[config.mk]
export PLATFORM = asap7
export DESIGN_NAME = mac_pipe_param_flat
export DESIGN_NICKNAME = d
export VERILOG_FILES = /design/src/rtl/mac_pipe_param_if.sv /design/src/rtl/mac_pipe_param.sv /design/src/flat_wrapper.sv
export SDC_FILE = /design/constraint.sdc
export NUM_CORES = 1
export LEC_CHECK = 0
export BUFFER_PORTS_ARGS = -buffer_cell BUFx2_ASAP7_75t_R
export CORE_MARGIN = 3
export CORE_UTILIZATION = 55
export CORNER = BC
export CTS_BUF_LIST = BUFx8_ASAP7_75t_R
export DETAILED_ROUTE_END_ITERATION = 10
export GPL_ROUTABILITY_DRIVEN = 0
export PLACE_DENSITY = 0.78
export SYNTH_ARGS = -nofsm -noshare
export SYNTH_HDL_FRONTEND = slang
export SYNTH_SLANG_ARGS = --single-unit
[constraint.sdc]
# times in ps, capacitances in fF
create_clock -name clk -period 400 [get_ports clk]
set_input_delay 80 -clock clk [delete_from_list [all_inputs] [get_ports clk]]
set_output_delay 80 -clock clk [all_outputs]
set_load 5 [all_outputs]
[src/rtl/mac_pipe_param_if.sv]
//------------------------------------------------------------------------------
// Module  : mac_pipe_param_if
// Brief   : Sample/result bundle for the pipelined dot-product MAC.
// Revision: 1.0 - initial release
//------------------------------------------------------------------------------
`default_nettype none

interface mac_pipe_param_if #(
  parameter int IN_W  = 4,
  parameter int ACC_W = 12
);
  logic             clr;
  logic             in_valid;
  logic [IN_W-1:0]  a;
  logic [IN_W-1:0]  b;
  logic             signed_en;
  logic [ACC_W-1:0] acc_out;
  logic             out_valid;
  logic             ovf;

  modport master (
    output clr, in_valid, a, b, signed_en,
    input  acc_out, out_valid, ovf
  );

  modport slave (
    input  clr, in_valid, a, b, signed_en,
    output acc_out, out_valid, ovf
  );
endinterface

`default_nettype wire

[src/rtl/mac_pipe_param.sv]
//------------------------------------------------------------------------------
// Module  : mac_pipe_param
// Brief   : Pipelined LEN-term dot-product MAC, per-sample signed mode,
//           saturating or wrapping accumulation, sticky overflow per vector.
// Revision: 1.0 - initial release
//------------------------------------------------------------------------------
`default_nettype none

module mac_pipe_param #(
  parameter int IN_W  = 4,
  parameter int ACC_W = 12,
  parameter int LEN   = 4,
  parameter int SAT   = 1
) (
  input  wire logic        clk,
  input  wire logic        rst,
  mac_pipe_param_if.slave  bus
);

  localparam int c_CNT_W = (LEN > 1) ? $clog2(LEN) : 1;
  localparam int c_PW    = 2 * IN_W;
  localparam int c_EW    = ACC_W + 1;
  localparam logic [c_CNT_W-1:0] c_LAST = c_CNT_W'(LEN - 1);

  logic [c_CNT_W-1:0] r_cnt;
  logic [c_PW-1:0]    r_prod;
  logic               r_p_signed;
  logic               r_p_first;
  logic               r_p_last;
  logic               r_p_valid;
  logic [ACC_W-1:0]   r_acc;
  logic               r_sticky;
  logic               r_a_valid;
  logic               r_a_last;
  logic [ACC_W-1:0]   r_acc_out;
  logic               r_out_valid;
  logic               r_ovf;

  logic signed [c_PW-1:0] w_as;
  logic signed [c_PW-1:0] w_bs;
  logic [c_PW-1:0]        w_au;
  logic [c_PW-1:0]        w_bu;
  logic [c_PW-1:0]        w_prod_s;
  logic [c_PW-1:0]        w_prod_u;
  logic [c_PW-1:0]        w_prod;

  assign w_as     = c_PW'($signed(bus.a));
  assign w_bs     = c_PW'($signed(bus.b));
  assign w_au     = c_PW'(bus.a);
  assign w_bu     = c_PW'(bus.b);
  assign w_prod_s = $unsigned(w_as * w_bs);
  assign w_prod_u = w_au * w_bu;
  assign w_prod   = bus.signed_en ? w_prod_s : w_prod_u;

  logic [c_EW-1:0]  w_ext_p;
  logic [c_EW-1:0]  w_ext_acc;
  logic [c_EW-1:0]  w_sum;
  logic             w_step_ovf;
  logic [ACC_W-1:0] w_next_acc;
  logic             w_next_sticky;

  // The running sum is re-extended in the current sample's mode, so the
  // one-bit headroom always holds the true sign (signed) or carry (unsigned).
  always_comb begin
    w_ext_p       = r_p_signed ? c_EW'($signed(r_prod)) : c_EW'(r_prod);
    w_ext_acc     = '0;
    if (!r_p_first) begin
      w_ext_acc   = r_p_signed ? c_EW'($signed(r_acc)) : c_EW'(r_acc);
    end
    w_sum         = w_ext_acc + w_ext_p;
    w_step_ovf    = r_p_signed ? (w_sum[ACC_W] ^ w_sum[ACC_W-1]) : w_sum[ACC_W];
    w_next_acc    = w_sum[ACC_W-1:0];
    if ((SAT != 0) && w_step_ovf) begin
      if (!r_p_signed) begin
        w_next_acc = '1;
      end else if (w_sum[ACC_W]) begin
        w_next_acc = {1'b1, {(ACC_W-1){1'b0}}};
      end else begin
        w_next_acc = {1'b0, {(ACC_W-1){1'b1}}};
      end
    end
    w_next_sticky = w_step_ovf | (~r_p_first & r_sticky);
  end

  always_ff @(posedge clk or negedge rst) begin
    if (!rst) begin
      r_cnt       <= '0;
      r_prod      <= '0;
      r_p_signed  <= 1'b0;
      r_p_first   <= 1'b0;
      r_p_last    <= 1'b0;
      r_p_valid   <= 1'b0;
      r_acc       <= '0;
      r_sticky    <= 1'b0;
      r_a_valid   <= 1'b0;
      r_a_last    <= 1'b0;
      r_acc_out   <= '0;
      r_out_valid <= 1'b0;
      r_ovf       <= 1'b0;
    end else begin
      r_out_valid <= 1'b0;
      if (bus.clr) begin
        r_cnt     <= '0;
        r_p_valid <= 1'b0;
        r_a_valid <= 1'b0;
        r_sticky  <= 1'b0;
      end else begin
        r_p_valid <= bus.in_valid;
        if (bus.in_valid) begin
          r_prod     <= w_prod;
          r_p_signed <= bus.signed_en;
          r_p_first  <= (r_cnt == '0);
          r_p_last   <= (r_cnt == c_LAST);
          r_cnt      <= (r_cnt == c_LAST) ? '0 : r_cnt + c_CNT_W'(1);
        end
        r_a_valid <= r_p_valid;
        if (r_p_valid) begin
          r_acc    <= w_next_acc;
          r_sticky <= w_next_sticky;
          r_a_last <= r_p_last;
        end
        if (r_a_valid && r_a_last) begin
          r_acc_out   <= r_acc;
          r_ovf       <= r_sticky;
          r_out_valid <= 1'b1;
        end
      end
    end
  end

  assign bus.acc_out   = r_acc_out;
  assign bus.out_valid = r_out_valid;
  assign bus.ovf       = r_ovf;

endmodule

`default_nettype wire

[src/flat_wrapper.sv]
// flat-port wrapper written by rule: the top's interface ports become plain ports
module mac_pipe_param_flat 
#(
  parameter int IN_W  = 4,
  parameter int ACC_W = 12,
  parameter int LEN   = 4,
  parameter int SAT   = 1
)
  (clk, rst, bus_clr, bus_in_valid, bus_a, bus_b, bus_signed_en, bus_acc_out, bus_out_valid, bus_ovf);
  mac_pipe_param_if #(.IN_W(IN_W), .ACC_W(ACC_W)) bus_i ();
  input  wire logic clk;
  input  wire logic rst;
  input wire logic [$bits(bus_i.clr)-1:0] bus_clr;
  input wire logic [$bits(bus_i.in_valid)-1:0] bus_in_valid;
  input wire logic [$bits(bus_i.a)-1:0] bus_a;
  input wire logic [$bits(bus_i.b)-1:0] bus_b;
  input wire logic [$bits(bus_i.signed_en)-1:0] bus_signed_en;
  output wire logic [$bits(bus_i.acc_out)-1:0] bus_acc_out;
  output wire logic [$bits(bus_i.out_valid)-1:0] bus_out_valid;
  output wire logic [$bits(bus_i.ovf)-1:0] bus_ovf;
  assign bus_i.clr = bus_clr;
  assign bus_i.in_valid = bus_in_valid;
  assign bus_i.a = bus_a;
  assign bus_i.b = bus_b;
  assign bus_i.signed_en = bus_signed_en;
  assign bus_acc_out = bus_i.acc_out;
  assign bus_out_valid = bus_i.out_valid;
  assign bus_ovf = bus_i.ovf;
  mac_pipe_param #(.IN_W(IN_W), .ACC_W(ACC_W), .LEN(LEN), .SAT(SAT)) u_core (.clk(clk), .rst(rst), .bus(bus_i));
endmodule
[asap7_excerpts/config.mk]
# Excerpt of asap7/config.mk
# The design's config.mk overrides what is set with ?=.
export DONT_USE_CELLS          = *x1p*_ASAP7* *xp*_ASAP7*
export DONT_USE_CELLS          += SDF* ICG*
export PLACE_DENSITY ?= 0.60
export MIN_ROUTING_LAYER       ?= M2
export MIN_CLK_ROUTING_LAYER   ?= M4
export MAX_ROUTING_LAYER       ?= M7
[asap7_excerpts/tech.lef]
# Excerpt of asap7/lef/asap7_tech_1x_201209.lef
LAYER M1
  TYPE ROUTING ;
  DIRECTION VERTICAL ;
  PITCH 0.036 ;
  WIDTH 0.018 ;
END M1
LAYER M2
  TYPE ROUTING ;
  DIRECTION HORIZONTAL ;
  WIDTH 0.018 ;
  PITCH 0.045 0.036 ;
END M2
LAYER M3
  TYPE ROUTING ;
  DIRECTION VERTICAL ;
  PITCH 0.036 ;
  WIDTH 0.018 ;
END M3
LAYER M4
  TYPE ROUTING ;
  DIRECTION HORIZONTAL ;
  PITCH 0.048 ;
  WIDTH 0.024 ;
END M4
LAYER M5
  TYPE ROUTING ;
  DIRECTION VERTICAL ;
  PITCH 0.048 ;
  WIDTH 0.024 ;
END M5
LAYER M6
  TYPE ROUTING ;
  DIRECTION HORIZONTAL ;
  PITCH 0.064 ;
  WIDTH 0.032 ;
END M6
LAYER M7
  TYPE ROUTING ;
  DIRECTION VERTICAL ;
  PITCH 0.064 ;
  WIDTH 0.032 ;
  TYPE ROUTING ;
  DIRECTION VERTICAL ;
END M7
# Excerpt of asap7/lef/asap7sc7p5t_28_R_1x_220121a.lef
SITE asap7sc7p5t
  CLASS CORE ;
  SIZE 0.054 BY 0.270 ;
END asap7sc7p5t
[asap7_excerpts/setRC.tcl]
# Excerpt of asap7/setRC.tcl
# kohm/um and fF/um, for estimates until the routed wires are extracted.
set_layer_rc -layer M2 -resistance 4.62311E-02 -capacitance 1.84542E-01
set_layer_rc -layer M3 -resistance 3.63251E-02 -capacitance 1.53955E-01
set_layer_rc -layer M4 -resistance 2.03083E-02 -capacitance 1.89434E-01
set_layer_rc -layer M5 -resistance 1.93005E-02 -capacitance 1.71593E-01
set_layer_rc -layer M6 -resistance 1.18619E-02 -capacitance 1.76146E-01
set_layer_rc -layer M7 -resistance 1.25311E-02 -capacitance 1.47030E-01
set_wire_rc -signal -resistance 3.23151E-02 -capacitance 1.73323E-01
set_wire_rc -clock -resistance 5.13971E-02 -capacitance 1.44549E-01
[asap7_excerpts/cells.lib]
/* An excerpt, not the whole library; the values are those that the flow read. Cells: for some kinds
   of gate, the type with the most total area after synthesis of the first run. It also covers part
   of the worst setup path after layout of the first run. Delay tables are given for some arcs of
   that path, cut to the rows and columns near its slews and loads. Where several tables fit an
   arc's edges, the slowest sets its delay; tables that set no delay on this path are left out. The
   other tables are samples, cut to their first index points. All files have the units and
   conditions of the first. Other cells, attributes and tables are omitted. */
/* asap7/lib/NLDM/asap7sc7p5t_AO_RVT_FF_nldm_211120.lib.gz */
library (asap7sc7p5t_AO_RVT_FF_nldm_211120) {
  delay_model : table_lookup;
  capacitive_load_unit (1,ff);
  leakage_power_unit : "1pW";
  time_unit : "1ps";
  voltage_unit : "1V";
  nom_temperature : 0;
  nom_voltage : 0.77;
  operating_conditions (PVT_0P77V_0C) {
    process : 1;
    temperature : 0;
    voltage : 0.77;
  }
  lu_table_template (delay_template_7x7_x1) {
    variable_1 : input_net_transition;
    variable_2 : total_output_net_capacitance;
  }
  cell (AOI211x1_ASAP7_75t_R) {
    area : 0.17496;
    pin (Y) {
      direction : output;
      function : "(!A1 * !B * !C) + (!A2 * !B * !C)";
      max_capacitance : 46.08;
      timing () {
        related_pin : "A2";
        timing_sense : negative_unate;
        timing_type : combinational;
        cell_fall (delay_template_7x7_x1) {
          index_1 ("5, 10, 20");
          index_2 ("2.88, 5.76");
          values ( \
            "20.5179, 32.0951", \
            "21.8739, 33.5663", \
            "24.9554, 36.5249" \
          );
        }
      }
    }
    pin (A1) {
      direction : input;
      capacitance : 0.91577;
    }
    pin (A2) {
      direction : input;
      capacitance : 0.997;
    }
    pin (B) {
      direction : input;
      capacitance : 0.975073;
    }
    pin (C) {
      direction : input;
      capacitance : 1.05968;
    }
  }
}
/* asap7/lib/NLDM/asap7sc7p5t_INVBUF_RVT_FF_nldm_220122.lib.gz */
library (asap7sc7p5t_INVBUF_RVT_FF_nldm_211120) {
  lu_table_template (delay_template_7x7_x1) {
    variable_1 : input_net_transition;
    variable_2 : total_output_net_capacitance;
  }
  cell (BUFx6f_ASAP7_75t_R) {
    area : 0.1458;
    pin (Y) {
      direction : output;
      function : "A";
      max_capacitance : 184.32;
      timing () {
        related_pin : "A";
        timing_sense : positive_unate;
        timing_type : combinational;
        cell_fall (delay_template_7x7_x1) {
          index_1 ("20, 40, 80");
          index_2 ("23.04, 46.08");
          values ( \
            "25.6444, 34.9128", \
            "30.38, 39.6808", \
            "37.1106, 46.4456" \
          );
        }
      }
    }
    pin (A) {
      direction : input;
      capacitance : 1.33316;
    }
  }
  cell (INVx1_ASAP7_75t_R) {
    area : 0.04374;
    pin (Y) {
      direction : output;
      function : "!A";
      max_capacitance : 46.08;
      timing () {
        related_pin : "A";
        timing_sense : negative_unate;
        timing_type : combinational;
        cell_rise (delay_template_7x7_x1) {
          index_1 ("10, 20, 40");
          index_2 ("1.44, 2.88");
          values ( \
            "8.77241, 12.5882", \
            "11.5546, 16.0743", \
            "15.3862, 21.4407" \
          );
        }
      }
    }
    pin (A) {
      direction : input;
      capacitance : 0.683716;
    }
  }
}
/* asap7/lib/NLDM/asap7sc7p5t_OA_RVT_FF_nldm_211120.lib.gz */
library (asap7sc7p5t_OA_RVT_FF_nldm_211120) {
  lu_table_template (delay_template_7x7_x1) {
    variable_1 : input_net_transition;
    variable_2 : total_output_net_capacitance;
  }
  cell (OA21x2_ASAP7_75t_R) {
    area : 0.10206;
    leakage_power () {
      value : 118.393;
    }
    pin (Y) {
      direction : output;
      function : "(A1 * B) + (A2 * B)";
      max_capacitance : 92.16;
    }
    pin (A1) {
      direction : input;
      capacitance : 0.618357;
    }
    pin (A2) {
      direction : input;
      capacitance : 0.64849;
    }
    pin (B) {
      direction : input;
      capacitance : 0.636321;
    }
  }
  cell (OAI21x1_ASAP7_75t_R) {
    area : 0.11664;
    pin (Y) {
      direction : output;
      function : "(!A1 * !A2) + (!B)";
      max_capacitance : 46.08;
      timing () {
        related_pin : "A1";
        timing_sense : negative_unate;
        timing_type : combinational;
        cell_rise (delay_template_7x7_x1) {
          index_1 ("20, 40");
          index_2 ("0.72, 1.44");
          values ( \
            "11.6419, 13.9745", \
            "15.0582, 18.0923" \
          );
        }
      }
    }
    pin (A1) {
      direction : input;
      capacitance : 1.23921;
    }
    pin (A2) {
      direction : input;
      capacitance : 1.07892;
    }
    pin (B) {
      direction : input;
      capacitance : 1.37889;
    }
  }
}
/* asap7/lib/NLDM/asap7sc7p5t_SIMPLE_RVT_FF_nldm_211120.lib.gz */
library (asap7sc7p5t_SIMPLE_RVT_FF_nldm_250407) {
  lu_table_template (delay_template_7x7) {
    variable_1 : input_net_transition;
    variable_2 : total_output_net_capacitance;
  }
  power_lut_template (power_template_7x7) {
    variable_1 : input_transition_time;
    variable_2 : total_output_net_capacitance;
  }
  cell (AND2x4_ASAP7_75t_R) {
    area : 0.1458;
    pin (Y) {
      direction : output;
      function : "(A * B)";
      max_capacitance : 184.32;
      timing () {
        related_pin : "A";
        timing_sense : positive_unate;
        timing_type : combinational;
        cell_rise (delay_template_7x7) {
          index_1 ("10, 20");
          index_2 ("2.88, 5.76, 11.52");
          values ( \
            "15.1338, 17.6328, 21.9474", \
            "16.8354, 19.3491, 23.6948" \
          );
        }
      }
    }
    pin (A) {
      direction : input;
      capacitance : 1.12829;
    }
    pin (B) {
      direction : input;
      capacitance : 1.0873;
    }
  }
  cell (XNOR2x2_ASAP7_75t_R) {
    area : 0.16038;
    cell_leakage_power : 154.365;
    leakage_power () {
      value : 154.365;
    }
    pin (Y) {
      direction : output;
      function : "(A * B) + (!A * !B)";
      max_capacitance : 92.16;
      internal_power () {
        related_pin : "B";
        rise_power (power_template_7x7) {
          index_1 ("5, 10, 20");
          index_2 ("1.44, 2.88, 5.76");
          values ( \
            "1.28126, 1.30148, 1.31864", \
            "1.26902, 1.28803, 1.30624", \
            "1.2616, 1.28099, 1.29937" \
          );
        }
      }
    }
    pin (A) {
      direction : input;
      capacitance : 1.08224;
    }
    pin (B) {
      direction : input;
      capacitance : 1.01434;
    }
  }
  cell (XOR2x2_ASAP7_75t_R) {
    area : 0.16038;
    pin (Y) {
      direction : output;
      function : "(A * !B) + (!A * B)";
      max_capacitance : 92.16;
      timing () {
        related_pin : "B";
        timing_sense : positive_unate;
        timing_type : combinational;
        when : "!A";
        cell_fall (delay_template_7x7) {
          index_1 ("20, 40, 80");
          index_2 ("5.76, 11.52, 23.04");
          values ( \
            "29.104, 36.4621, 50.1821", \
            "33.1533, 40.5727, 54.3173", \
            "39.2838, 46.8419, 60.6801" \
          );
        }
      }
    }
    pin (A) {
      direction : input;
      capacitance : 0.995826;
    }
    pin (B) {
      direction : input;
      capacitance : 1.08174;
    }
  }
}
/* asap7/lib/NLDM/asap7sc7p5t_SEQ_RVT_FF_nldm_220123.lib */
library (asap7sc7p5t_SEQ_RVT_FF_nldm_220123) {
  power_lut_template (passive_power_template_7x1) {
    variable_1 : input_transition_time;
  }
  cell (DFFASRHQNx1_ASAP7_75t_R) {
    area : 0.37908;
    leakage_power () {
      value : 190.671;
    }
    pin (QN) {
      direction : output;
      function : "IQN";
      max_capacitance : 46.08;
    }
    pin (CLK) {
      direction : input;
      capacitance : 0.503152;
      internal_power () {
        when : "(!D * !RESETN * !SETN * !QN)";
        rise_power (passive_power_template_7x1) {
          index_1 ("5, 10, 20");
          values ( \
            "0.3345, 0.32966, 0.324972" \
          );
        }
      }
    }
    pin (D) {
      direction : input;
      capacitance : 0.623429;
    }
    pin (RESETN) {
      direction : input;
      capacitance : 0.802909;
    }
    pin (SETN) {
      direction : input;
      capacitance : 1.16446;
    }
    ff (IQN,IQNN) {
      clear : "!SETN";
      clocked_on : "CLK";
      next_state : "!D";
      preset : "!RESETN";
    }
  }
}
* The excerpt's cells in the synthesized netlist of the first run
Instances and area:
- DFFASRHQNx1 | count 43, total area 16.300 µm²
- XNOR2x2 | count 28, total area 4.491 µm²
- OA21x2 | count 35, total area 3.572 µm²
- INVx1 | count 61, total area 2.668 µm²
- OAI21x1 | count 18, total area 2.100 µm²
- BUFx6f | count 5, total area 0.729 µm²
- XOR2x2 | count 3, total area 0.481 µm²
- AOI211x1 | count 2, total area 0.350 µm²
- AND2x4 | count 1, total area 0.146 µm²
- types not in the excerpt (38) | count 217, total area 23.415 µm²
- all cells | count 413, total area 54.252 µm²

* Cell delays on the worst setup path of the routed design of the first run
With extracted wires. A load is pins plus wire; the timer also models wire resistance, so a delay can differ from the table's value at that load.
Launch: kind register -> register, clock arrival at the launching flip-flop 37.0 ps
Arcs:
- DFFASRHQNx1 | arc CLK -> QN, edges rise -> fall, wire delay to the input 0.0 ps, input transition 13.6 ps, load 2.87 fF, arc delay 49.2 ps, output arrival 86.2 ps
- BUFx6f | arc A -> Y, edges fall -> fall, wire delay to the input 0.2 ps, input transition 27.0 ps, load 25.17 fF, arc delay 26.5 ps, output arrival 112.9 ps
- NAND2x2 | arc B -> Y, edges fall -> rise, wire delay to the input 0.6 ps, input transition 27.8 ps, load 2.11 fF, arc delay 12.9 ps, output arrival 126.3 ps
- FAx1 | arc A -> CON, edges rise -> fall, wire delay to the input 0.1 ps, input transition 14.3 ps, load 0.81 fF, arc delay 13.6 ps, output arrival 140.0 ps
- INVx1 | arc A -> Y, edges fall -> rise, wire delay to the input 0.1 ps, input transition 23.6 ps, load 2.13 fF, arc delay 14.5 ps, output arrival 154.5 ps
- FAx1 | arc A -> CON, edges rise -> fall, wire delay to the input 0.1 ps, input transition 18.6 ps, load 1.50 fF, arc delay 17.3 ps, output arrival 172.0 ps
- INVx1 | arc A -> Y, edges fall -> rise, wire delay to the input 0.1 ps, input transition 27.9 ps, load 2.17 fF, arc delay 15.6 ps, output arrival 187.6 ps
- FAx1 | arc A -> CON, edges rise -> fall, wire delay to the input 0.1 ps, input transition 19.9 ps, load 4.00 fF, arc delay 27.7 ps, output arrival 215.5 ps
- AO21x1 | arc A2 -> Y, edges fall -> fall, wire delay to the input 0.2 ps, input transition 49.3 ps, load 1.41 fF, arc delay 24.5 ps, output arrival 240.2 ps
- AOI22x1 | arc B1 -> Y, edges fall -> rise, wire delay to the input 0.2 ps, input transition 11.4 ps, load 2.20 fF, arc delay 14.7 ps, output arrival 255.1 ps
- AO211x2 | arc A1 -> Y, edges rise -> rise, wire delay to the input 0.1 ps, input transition 24.5 ps, load 2.47 fF, arc delay 28.0 ps, output arrival 283.2 ps
- AND2x4 | arc A -> Y, edges rise -> rise, wire delay to the input 0.2 ps, input transition 12.7 ps, load 3.52 fF, arc delay 16.1 ps, output arrival 299.4 ps
- AOI211x1 | arc A2 -> Y, edges rise -> fall, wire delay to the input 0.2 ps, input transition 9.4 ps, load 4.76 fF, arc delay 29.2 ps, output arrival 328.8 ps
- XOR2x2 | arc B -> Y, edges fall -> fall, wire delay to the input 0.4 ps, input transition 53.8 ps, load 12.50 fF, arc delay 43.2 ps, output arrival 372.4 ps
- OAI21x1 | arc A1 -> Y, edges fall -> rise, wire delay to the input 0.7 ps, input transition 37.9 ps, load 0.77 fF, arc delay 14.9 ps, output arrival 388.1 ps
- OA21x2 | arc B -> Y, edges rise -> rise, wire delay to the input 0.1 ps, input transition 17.1 ps, load 0.71 fF, arc delay 17.1 ps, output arrival 405.3 ps
At the end point: data arrival time 405.3 ps, data required time 423.2 ps, slack 17.8 ps

==> results_dict.tcl, run 1 <==
set metrics [dict create \
    outcome "finished, final reports clean" \
    drive_above_1_share_pct 35.37 \
    holdBufCountCts 0 \
    htree_levels 2 \
    ys_warn_count 1 \
    ys_top_cells_by_area "DFFASRHQNx1, XNOR2x2, OA21x2" \
    synthCells 413 \
    cp-end-kind "flop" \
    dieArea_sq_um 253.8 \
    firstDrtPassIters 3 \
    ys_types 47 \
    tightestPinTransition_ps 161.5 \
    die_x_microns 15.93 \
    grt-ovfl-total 0 \
    post-cts-setup-buffers 0 \
    worstReg2RegEnd "u_core.r_acc[8]$_DFFE_PN0P_" \
    rsz0062_at_grt "false" \
    clk_latency_ps 37 \
    yosys_most_used_dff "DFFASRHQNx1" \
    finClkSkew_ps 2.452 \
    vias 3575 \
    core_area_sq_um 93.38 \
    wire_per_inst_microns 1.710 \
    hp-class "reg2reg" \
    drc 0 \
    arrival_ps 405 \
    async_flop_share_pct 100.0 \
    max_cap_viol_count 0 \
    grt_max_degree 44 \
    pin_count 27 \
    cts_buffers 5 \
    grt_pass1_wl_microns 1546 \
    synth_top_area_cell "DFFASRHQNx1" \
    power.leakage_nw 34.58 \
    initialDrtViolationCount 158 \
    crit_type "reg2reg" \
    cts_buffer_depth 2 \
    cts-root-buf "BUFx8" \
    io_buffers 26 \
    power.density_mw_per_mm2 17250 \
    r2r_setup_slack_ps 18 \
    track_usage_pct 4.507 \
    holdPathEnd "u_core.r_p_last$_DFFE_PN0P_" \
    drt_wl_total_microns 932 \
    final_hold_viol_count 0 \
    post-route-min-period_ps 382.2 \
    path_max_fanout 28 \
    slew_viol_final 0 \
    grt_pass1_vias 3355 \
    clk_pin_slew_ps 14 \
    ctsResizeCount 0 \
    rr_worst_depth 15 \
    required_ps 423 \
    avgViaCountPerCell 6.560 \
    start_util_pct 58.09 \
    avgSynthCellArea_sq_um 0.1314 \
    ys_seq_area_share_pct 30.05 \
    antenna_left 0 \
    hold_depth 1 \
    critPathLaunchType "flop" \
    vdd_drop_max_mv 5.829 \
    placed_area_sq_um 58.68 \
    nets 499 \
    r2r-start "u_core.r_p_first$_DFFE_PN0P_" \
    dp_hpwl_microns 771 \
    finalSetupViolations 0 \
    relSlewSlack_pct 49.54 \
    yosys.area.top_type_share_pct 30.05 \
    clock-sinks 43 \
    area_growth_pct 10.21 \
    fmax_mhz 2617 \
    cts_tree "built" \
    fin_area_sq_um 59.79 \
    ys_seq_elements 43 \
    diodes 0 \
    period_share_pct 95.54 \
    row_count 35 \
    synth_area_sq_um 54.25 \
    min_from "u_core.r_p_last$_DFFE_PN0P_" \
    die_h_microns 15.93 \
    hold_ws_ps 38.66 \
]
## routing by layer
layer / vias up / track usage [%] / wire, microns
M2: 1996 / 9.571 / 351
M5: 0 / 1.351 / 23
M7: - / 0 / 0
M6: 0 / 0 / 0
M1: 1413 / - / -
M3: 151 / 9.616 / 480
M4: 15 / 1.158 / 75
## report_power, final
group | internal (mW) | switching [mW] | leakage [nW]
clock network | 0.0608 | 0.0596 | 0.924
logic | 0.299 | 0.320 | 28.5
registers | 0.233 | 0.0599 | 5.11
## Yosys cell counts (8+ instances only)
library cell,n
INVx1,61
DFFASRHQNx1,43
OA21x2,35
NAND2x1,34
XNOR2x2,28
AO21x1,27
AND2x2,20
OAI21x1,18
AND3x1,16
BUFx2,12
FAx1,12
NOR2x1,11
OR3x1,11
MAJx2,9
OR2x2,8
## stage by stage
step	setup TNS (ps)	setup WS (ps)	total power [mW]	std cells	util (%)
after detailed placement	0	18.65	0.9166	537	62.84
after global placement	0	23.65	0.9090	537	62.84
after floorplan	-0.4934	-0.4934	0.8558	455	-
final	0	17.83	1.031	545	64.03
after CTS	0	19.05	1.036	545	64.03
after global routing	0	1.862	1.072	545	64.03
## worst max-delay path: stages (launching register included)
cell	delay (ps)
DFFASRHQNx1	49
BUFx6f	26
NAND2x2	13
FAx1	14
INVx1	14
FAx1	17
INVx1	16
FAx1	28
AO21x1	25
AOI22x1	15
AO211x2	28
AND2x4	16
AOI211x1	29
XOR2x2	43
OAI21x1	15
OA21x2	17
## cell type report
class	count	area (sq um)
fillers	514	33.59
multi-input cells	285	33.10
flip-flops and latches	43	16.30
inverters	63	2.799
repair buffers	33	2.566
well taps	70	2.041
tie cells	43	1.881
clock buffers	5	0.8748
clock inverters	3	0.2333
## cell usage in the layout (no fill, tap or decap), types with 2 or more instances in the layout
| cell | instances |
|---|---|
| AND3x1 | 16 |
| NAND2x1 | 33 |
| AO32x1 | 2 |
| BUFx8 | 5 |
| AO21x1 | 27 |
| BUFx3 | 6 |
| TIEHIx1 | 43 |
| AND5x1 | 2 |
| AOI211x1 | 2 |
| AOI21x1 | 7 |
| XOR2x2 | 4 |
| AOI22x1 | 5 |
| INVx1 | 60 |
| NOR3x1 | 2 |
| AND2x4 | 2 |
| AND2x2 | 19 |
| OR3x1 | 11 |
| NAND2x2 | 2 |
| INVx2 | 4 |
| OR2x2 | 8 |
| FAx1 | 12 |
| MAJx2 | 9 |
| DFFASRHQNx1 | 43 |
| OAI21x1 | 18 |
| OA31x2 | 3 |
| OA211x2 | 6 |
| XNOR2x2 | 28 |
| AND4x1 | 6 |
| AO221x1 | 2 |
| NOR2x1 | 11 |
| OA21x2 | 35 |
| BUFx2 | 26 |
## registers in the layout, summed over array words and instances, names as in the netlist
| signal | cells |
|---|---|
| u_core.r_a_valid | 1 |
| u_core.r_p_valid | 1 |
| u_core.r_cnt | 2 |
| u_core.bus.out_valid | 1 |
| u_core.r_p_last | 1 |
| u_core.r_p_first | 1 |
| u_core.bus.ovf | 1 |
| u_core.r_sticky | 1 |
| u_core.r_acc | 12 |
| u_core.bus.acc_out | 12 |
| u_core.r_a_last | 1 |
| u_core.r_prod | 8 |
| u_core.r_p_signed | 1 |
## worst max-delay path by stage
stage / endpoint / startpoint / cells past startpoint / slack (ps)
floorplan: u_core.r_acc[7]$_DFFE_PN0P_ / u_core.r_p_first$_DFFE_PN0P_ / 18 / -0.5
global placement: u_core.r_prod[6]$_DFFE_PN0P_ / bus_b[1] / 13 / 24
detailed placement: u_core.r_prod[6]$_DFFE_PN0P_ / bus_b[1] / 13 / 19
CTS: u_core.r_acc[7]$_DFFE_PN0P_ / u_core.r_p_first$_DFFE_PN0P_ / 15 / 19
global route: u_core.r_acc[7]$_DFFE_PN0P_ / u_core.r_p_first$_DFFE_PN0P_ / 15 / 2
finish: u_core.r_acc[8]$_DFFE_PN0P_ / u_core.r_p_first$_DFFE_PN0P_ / 15 / 18
## logic make-up (layout without fill, tap and decap cells)
family	after synthesis	count (layout)	share of synthesized area [%]
flip-flops	43	43	30.05
buffers and inverters	84	104	9.057
XOR/XNOR	34	34	10.13
adder cells (fa/ha/maj)	21	21	6.692
other	1	43	0.08062
AO/OA/AOI/OAI	113	113	23.57
AND/OR/NAND/NOR	117	117	20.42
Note: power is estimated with default switching activity, not from simulation.
==> run 2: changes to the inputs <==
--- a/config.mk
+++ b/config.mk
@@ -5,7 +5,7 @@
 export SDC_FILE = /design/constraint.sdc
 export NUM_CORES = 1
 export LEC_CHECK = 0
-export BUFFER_PORTS_ARGS = -buffer_cell BUFx2_ASAP7_75t_R
+export BUFFER_PORTS_ARGS = -buffer_cell BUFx3_ASAP7_75t_R
 export CORE_MARGIN = 3
 export CORE_UTILIZATION = 55
 export CORNER = BC
==> run 2 against run 1 <==
  * Die area stayed put
  * Sequential share of layout area decreased by 0.093 points
  * Utilization rose by 0.22 points
  * Worst hold slack got worse by 0.25 ps
  * Clock power about the same
  * Clock-buffer cell count unchanged
  * Non-clock buffer count fell by 2
  * Critical path depth did not move
  * Critical endpoint is now u_core.r_acc[10]$_DFFE_PN0P_
  * Highest routed layer unchanged
==> results_dict.tcl, run 2 (same netlist as run 1, synthesis figures left out) <==
set metrics [dict create \
    holdBufCountCts 0 \
    finalSetupViolations 0 \
    dr_wl_m4_microns 75 \
    grt_pass1_wl_microns 1572 \
    io_buffers 26 \
    tightestPinTransition_ps 163.9 \
    core_area_sq_um 93.38 \
    final-seq-area_sq_um 16.30 \
    finClkSkew_ps 2.940 \
    nets 497 \
    hp-class "reg2reg" \
    rsz0062_at_grt "false" \
    clk_latency_ps 38 \
    firstDrtPassIters 4 \
    post-cts-setup-buffers 0 \
    cp-end-kind "flop" \
    arrival_ps 407 \
    power.leakage_nw 35.11 \
    grt-ovfl-total 0 \
    cpPeakStageDelay_ps 48 \
    htree_levels 2 \
    row_count 35 \
    area_growth_pct 10.59 \
    mostFrequentLayoutCells "INVx1, DFFASRHQNx1, TIEHIx1" \
    cp_common_cell "FAx1" \
    max_cap_viol_count 0 \
    die_x_microns 15.93 \
    path_cells "BUFx6f > NAND2x2 > FAx1 > INVx1 > FAx1 > INVx1 > FAx1 > AO21x1 > AOI22x1 > AO211x2 > AND2x4 > AOI211x1 > XOR2x2 > OAI21x1 > OA21x2" \
    cts_buffers 5 \
    required_ps 424 \
    path_max_fanout 28 \
    power.density_mw_per_mm2 17410 \
    final_core_util_pct 64.25 \
    period_share_pct 95.78 \
    start_util_pct 58.09 \
    cts-root-buf "BUFx8" \
    relSlewSlack_pct 48.77 \
    power_mw 1.045 \
    dr_wl_m3_microns 498 \
    tns_ps 0 \
    ctsResizeCount 0 \
    multiInputGateArea_sq_um 33.10 \
    crit_type "reg2reg" \
    wl_m2_microns 352 \
    fillers 500 \
    initialDrtViolationCount 110 \
    avgViaCountPerCell 6.713 \
    mostFrequentLayoutCell "INVx1" \
    critPathLaunch "u_core.r_p_first$_DFFE_PN0P_" \
    dieArea_sq_um 253.8 \
    min_from "u_core.r_p_last$_DFFE_PN0P_" \
    critPathLaunchType "flop" \
    grt_max_degree 44 \
    vias 3645 \
    grt_pass1_vias 3523 \
    diodes 0 \
    fmax_mhz 2610 \
    crit_buf_inv 3 \
    final_hold_viol_count 0 \
    vdd_drop_max_mv 5.915 \
    drive_above_1_share_pct 35.10 \
    slew_viol_final 0 \
    track_usage_pct 4.594 \
    drc 0 \
    die_h_microns 15.93 \
    drt_wl_total_microns 947 \
    antenna_left 0 \
    cts_buffer_depth 2 \
    clk_pin_slew_ps 13 \
    post-route-min-period_ps 383.1 \
    critPathTopFamily "compound AO/OA/AOI/OAI gates" \
    r2r-start "u_core.r_p_first$_DFFE_PN0P_" \
    outcome "finished, final reports clean" \
    pin_count 27 \
    clock-sinks 43 \
    hold_ws_ps 38.40 \
    dp_hpwl_microns 772.6 \
    wire_per_inst_microns 1.744 \
    slowest_stage "DFFASRHQNx1" \
    cts_tree "built" \
]
## run 2: cell types whose count changed in the layout (fill, tap and decap cells not counted), sizes merged
| cell | before | now |
|---|---|---|
| BUF | 38 | 36 |
## run 2: path summary, 6_finish.rpt
check | depth (start not counted) | slack [ps] | end
max | 15 | 17 | u_core.r_acc[10]$_DFFE_PN0P_
min | 1 | 38 | u_core.r_p_last$_DFFE_PN0P_
max reg2reg | 15 | 17 | u_core.r_acc[10]$_DFFE_PN0P_
min reg2reg | 1 | 38 | u_core.r_p_last$_DFFE_PN0P_
max in group asynchronous | 1 | 323 | u_core.r_acc[9]$_DFFE_PN0P_
min in group asynchronous | 1 | 53 | u_core.bus.out_valid$_DFF_PN0_
## run 2: per-stage QoR
stage | instances | setup slack, ps | area (sq um)
2_1_floorplan | 455 | -0.4934 | 56.41
3_3_place_gp | 535 | 26.42 | 58.89
6_report | 543 | 16.90 | 60.00
5_1_grt | 543 | 2.781 | 60.00
3_5_place_dp | 535 | 20.06 | 58.89
4_1_cts | 543 | 17.69 | 60.00
## run 2: worst reg2reg max path, delay by kind of cell, from the launching register on
kind	cells	stage delay [ps]
xor gates and xnor gates	1	44
buffers and inverters	3	56
adders and majority gates	3	60
DFF	1	48
AOI/OAI and AO/OA	6	131
and+or+nand+nor	2	32
## run 2: routing by layer
layer	global-route usage [%]	part of all wire (%)
M2	9.712	37
M3	10.05	53
M4	1.095	7.9
M5	1.176	2.2
M6	0	0
M7	0	0
## run 2: final cells by class
| cell class | count | area share, % |
|---|---|---|
| multi-input combinational | 285 | 55.16 |
| sequential | 43 | 27.17 |
| inverter | 63 | 4.666 |
| timing repair buffer | 31 | 4.617 |
| tap | 70 | 3.402 |
| tie | 43 | 3.135 |
| clock buffer | 5 | 1.458 |
| clock inverter | 3 | 0.3888 |
## run 2: power by group
part | total, mW | switching, mW | internal [mW]
combinational | 0.629 | 0.321 | 0.308
clock | 0.122 | 0.0607 | 0.0609
sequential | 0.294 | 0.0609 | 0.233
==> run 3: changes to the inputs <==
--- a/config.mk
+++ b/config.mk
@@ -7,12 +7,12 @@
 export LEC_CHECK = 0
 export BUFFER_PORTS_ARGS = -buffer_cell BUFx3_ASAP7_75t_R
 export CORE_MARGIN = 3
-export CORE_UTILIZATION = 55
+export CORE_UTILIZATION = 40
 export CORNER = BC
 export CTS_BUF_LIST = BUFx8_ASAP7_75t_R
 export DETAILED_ROUTE_END_ITERATION = 10
 export GPL_ROUTABILITY_DRIVEN = 0
-export PLACE_DENSITY = 0.78
 export SYNTH_ARGS = -nofsm -noshare
 export SYNTH_HDL_FRONTEND = slang
 export SYNTH_SLANG_ARGS = --single-unit
+export TNS_END_PERCENT = 50
==> run 3 against run 2 <==
  * Register-to-register slack gained 3 ps
  * Clock skew shrank 0.41 ps
  * Combinational power is essentially flat
  * Die area grew 23%
  * Critical path depth is the same
  * Worst setup slack gained 2.7 ps
  * Total power shrank 0.72%
  * Clock-buffer cell count is the same
  * Via count shrank 3.2%
  * Worst hold slack gained 0.13 ps
  * Global-route usage shrank 0.81 points
  * Clock power shrank 5%
  * Critical path type unchanged
==> results_dict.tcl, run 3 (same netlist as run 1, synthesis figures left out) <==
set metrics [dict create \
    drc 0 \
    post-route-min-period_ps 380.4 \
    post-cts-setup-buffers 0 \
    avgViaCountPerCell 6.326 \
    fin_area_sq_um 60.45 \
    max_cap_viol_count 0 \
    initialDrtViolationCount 77 \
    hold_depth 1 \
    diodes 0 \
    fmax_mhz 2629 \
    die_x_microns 17.65 \
    holdBufCountCts 0 \
    wire_per_inst_microns 1.715 \
    cts-root-buf "BUFx8" \
    vdd_drop_max_mv 4.283 \
    power.leakage_nw 35.13 \
    grt-ovfl-total 0 \
    slew_viol_final 0 \
    power_mw 1.037 \
    placed_area_sq_um 59.38 \
    fillers 705 \
    tightestPinTransition_ps 163.1 \
    period_share_pct 95.11 \
    instances_no_fill 558 \
    rr_worst_depth 15 \
    cp-end-kind "flop" \
    clk_pin_slew_ps 13 \
    grt_pass1_vias 3327 \
    multiInputGateArea_sq_um 33.10 \
    grt_pass1_wl_microns 1550 \
    hp-class "reg2reg" \
    final_core_util_pct 45.91 \
    cts_buffer_depth 2 \
    relSlewSlack_pct 49.02 \
    mostFrequentLayoutCell "INVx1" \
    final_hold_viol_count 0 \
    start_util_pct 41.21 \
    core_area_sq_um 131.7 \
    clock-sinks 43 \
    mostFrequentLayoutCells "INVx1, DFFASRHQNx1, TIEHIx1" \
    clk_latency_ps 38 \
    crit_type "reg2reg" \
    drive_above_1_share_pct 35.02 \
    antenna_left 0 \
    path_max_fanout 28 \
    required_ps 423 \
    finalSetupViolations 0 \
    drt_wl_total_microns 957 \
    finClkSkew_ps 2.528 \
    track_usage_pct 3.781 \
    critPathLaunchType "flop" \
    arrival_ps 404 \
    htree_levels 2 \
    ctsResizeCount 0 \
    placed_cells 550 \
    firstDrtPassIters 4 \
    cts_buffers 5 \
    pin_count 27 \
    dieArea_sq_um 311.4 \
    dp_hpwl_microns 799.3 \
    io_buffers 26 \
    vias 3530 \
    outcome "finished, final reports clean" \
    cts_tree "built" \
    area_growth_pct 11.42 \
    power.density_mw_per_mm2 17160 \
    die_h_microns 17.65 \
    row_count 42 \
    final-seq-area_sq_um 16.30 \
    rsz0062_at_grt "false" \
    nets 498 \
    grt_max_degree 44 \
]
-- run 3: report_power, final --
group | internal, mW | total [mW] | switching [mW] | leakage, nW
clock | 0.0596 | 0.116 | 0.0564 | 0.875
sequential | 0.233 | 0.293 | 0.0607 | 5.11
combinational | 0.308 | 0.627 | 0.319 | 29.1
-- run 3: area by class of cell --
type	count	share of cell area, %
multi-input combinational	285	54.75
sequential	43	26.97
tie	43	3.111
clock inverter	3	0.3136
clock buffer	5	1.447
timing repair buffer	32	4.727
inverter	63	4.631
tap	84	4.052
-- run 3: critical path: stages (launching register included) --
cell and delay (ps):
DFFASRHQNx1 49, BUFx6f 25, NAND2x2 13, FAx1 13, INVx1 14, FAx1 18, INVx1 16, FAx1 28
AO21x1 24, AOI22x1 15, AO211x2 28, AND2x4 16, AOI211x1 29, XOR2x2 43, OAI21x1 15, OA21x2 17
-- run 3: worst paths after layout --
path	slack, ps	end	start
setup / recovery	20	u_core.r_acc[10]$_DFFE_PN0P_	u_core.r_p_first$_DFFE_PN0P_
hold / removal	39	u_core.r_p_last$_DFFE_PN0P_	u_core.r_p_last$_DFFE_PN0P_
setup reg to reg	20	u_core.r_acc[10]$_DFFE_PN0P_	u_core.r_p_first$_DFFE_PN0P_
hold reg to reg	39	u_core.r_p_last$_DFFE_PN0P_	u_core.r_p_last$_DFFE_PN0P_
max in group asynchronous	325	u_core.bus.acc_out[8]$_DFFE_PN0P_	rst
min in group asynchronous	55	u_core.bus.acc_out[2]$_DFFE_PN0P_	rst
-- run 3: metrics by stage --
step                      TNS [ps]  setup slack [ps]  hold WS [ps]
after floorplan            -0.4934           -0.4934         36.50
after global placement           0             22.65         37.96
after detailed placement         0             19.80         38.32
after CTS                        0             18.94         38.55
after global routing             0             5.537         40.74
final                            0             19.57         38.53
-- run 3: routing by layer --
metal	GRT usage [%]	wire [microns]	up-vias
M5	0.6913	11	0
M1	-	-	1409
M6	0	0	0
M4	1.487	92	9
M7	0	0	-
M2	7.902	365	1995
M3	8.119	488	117
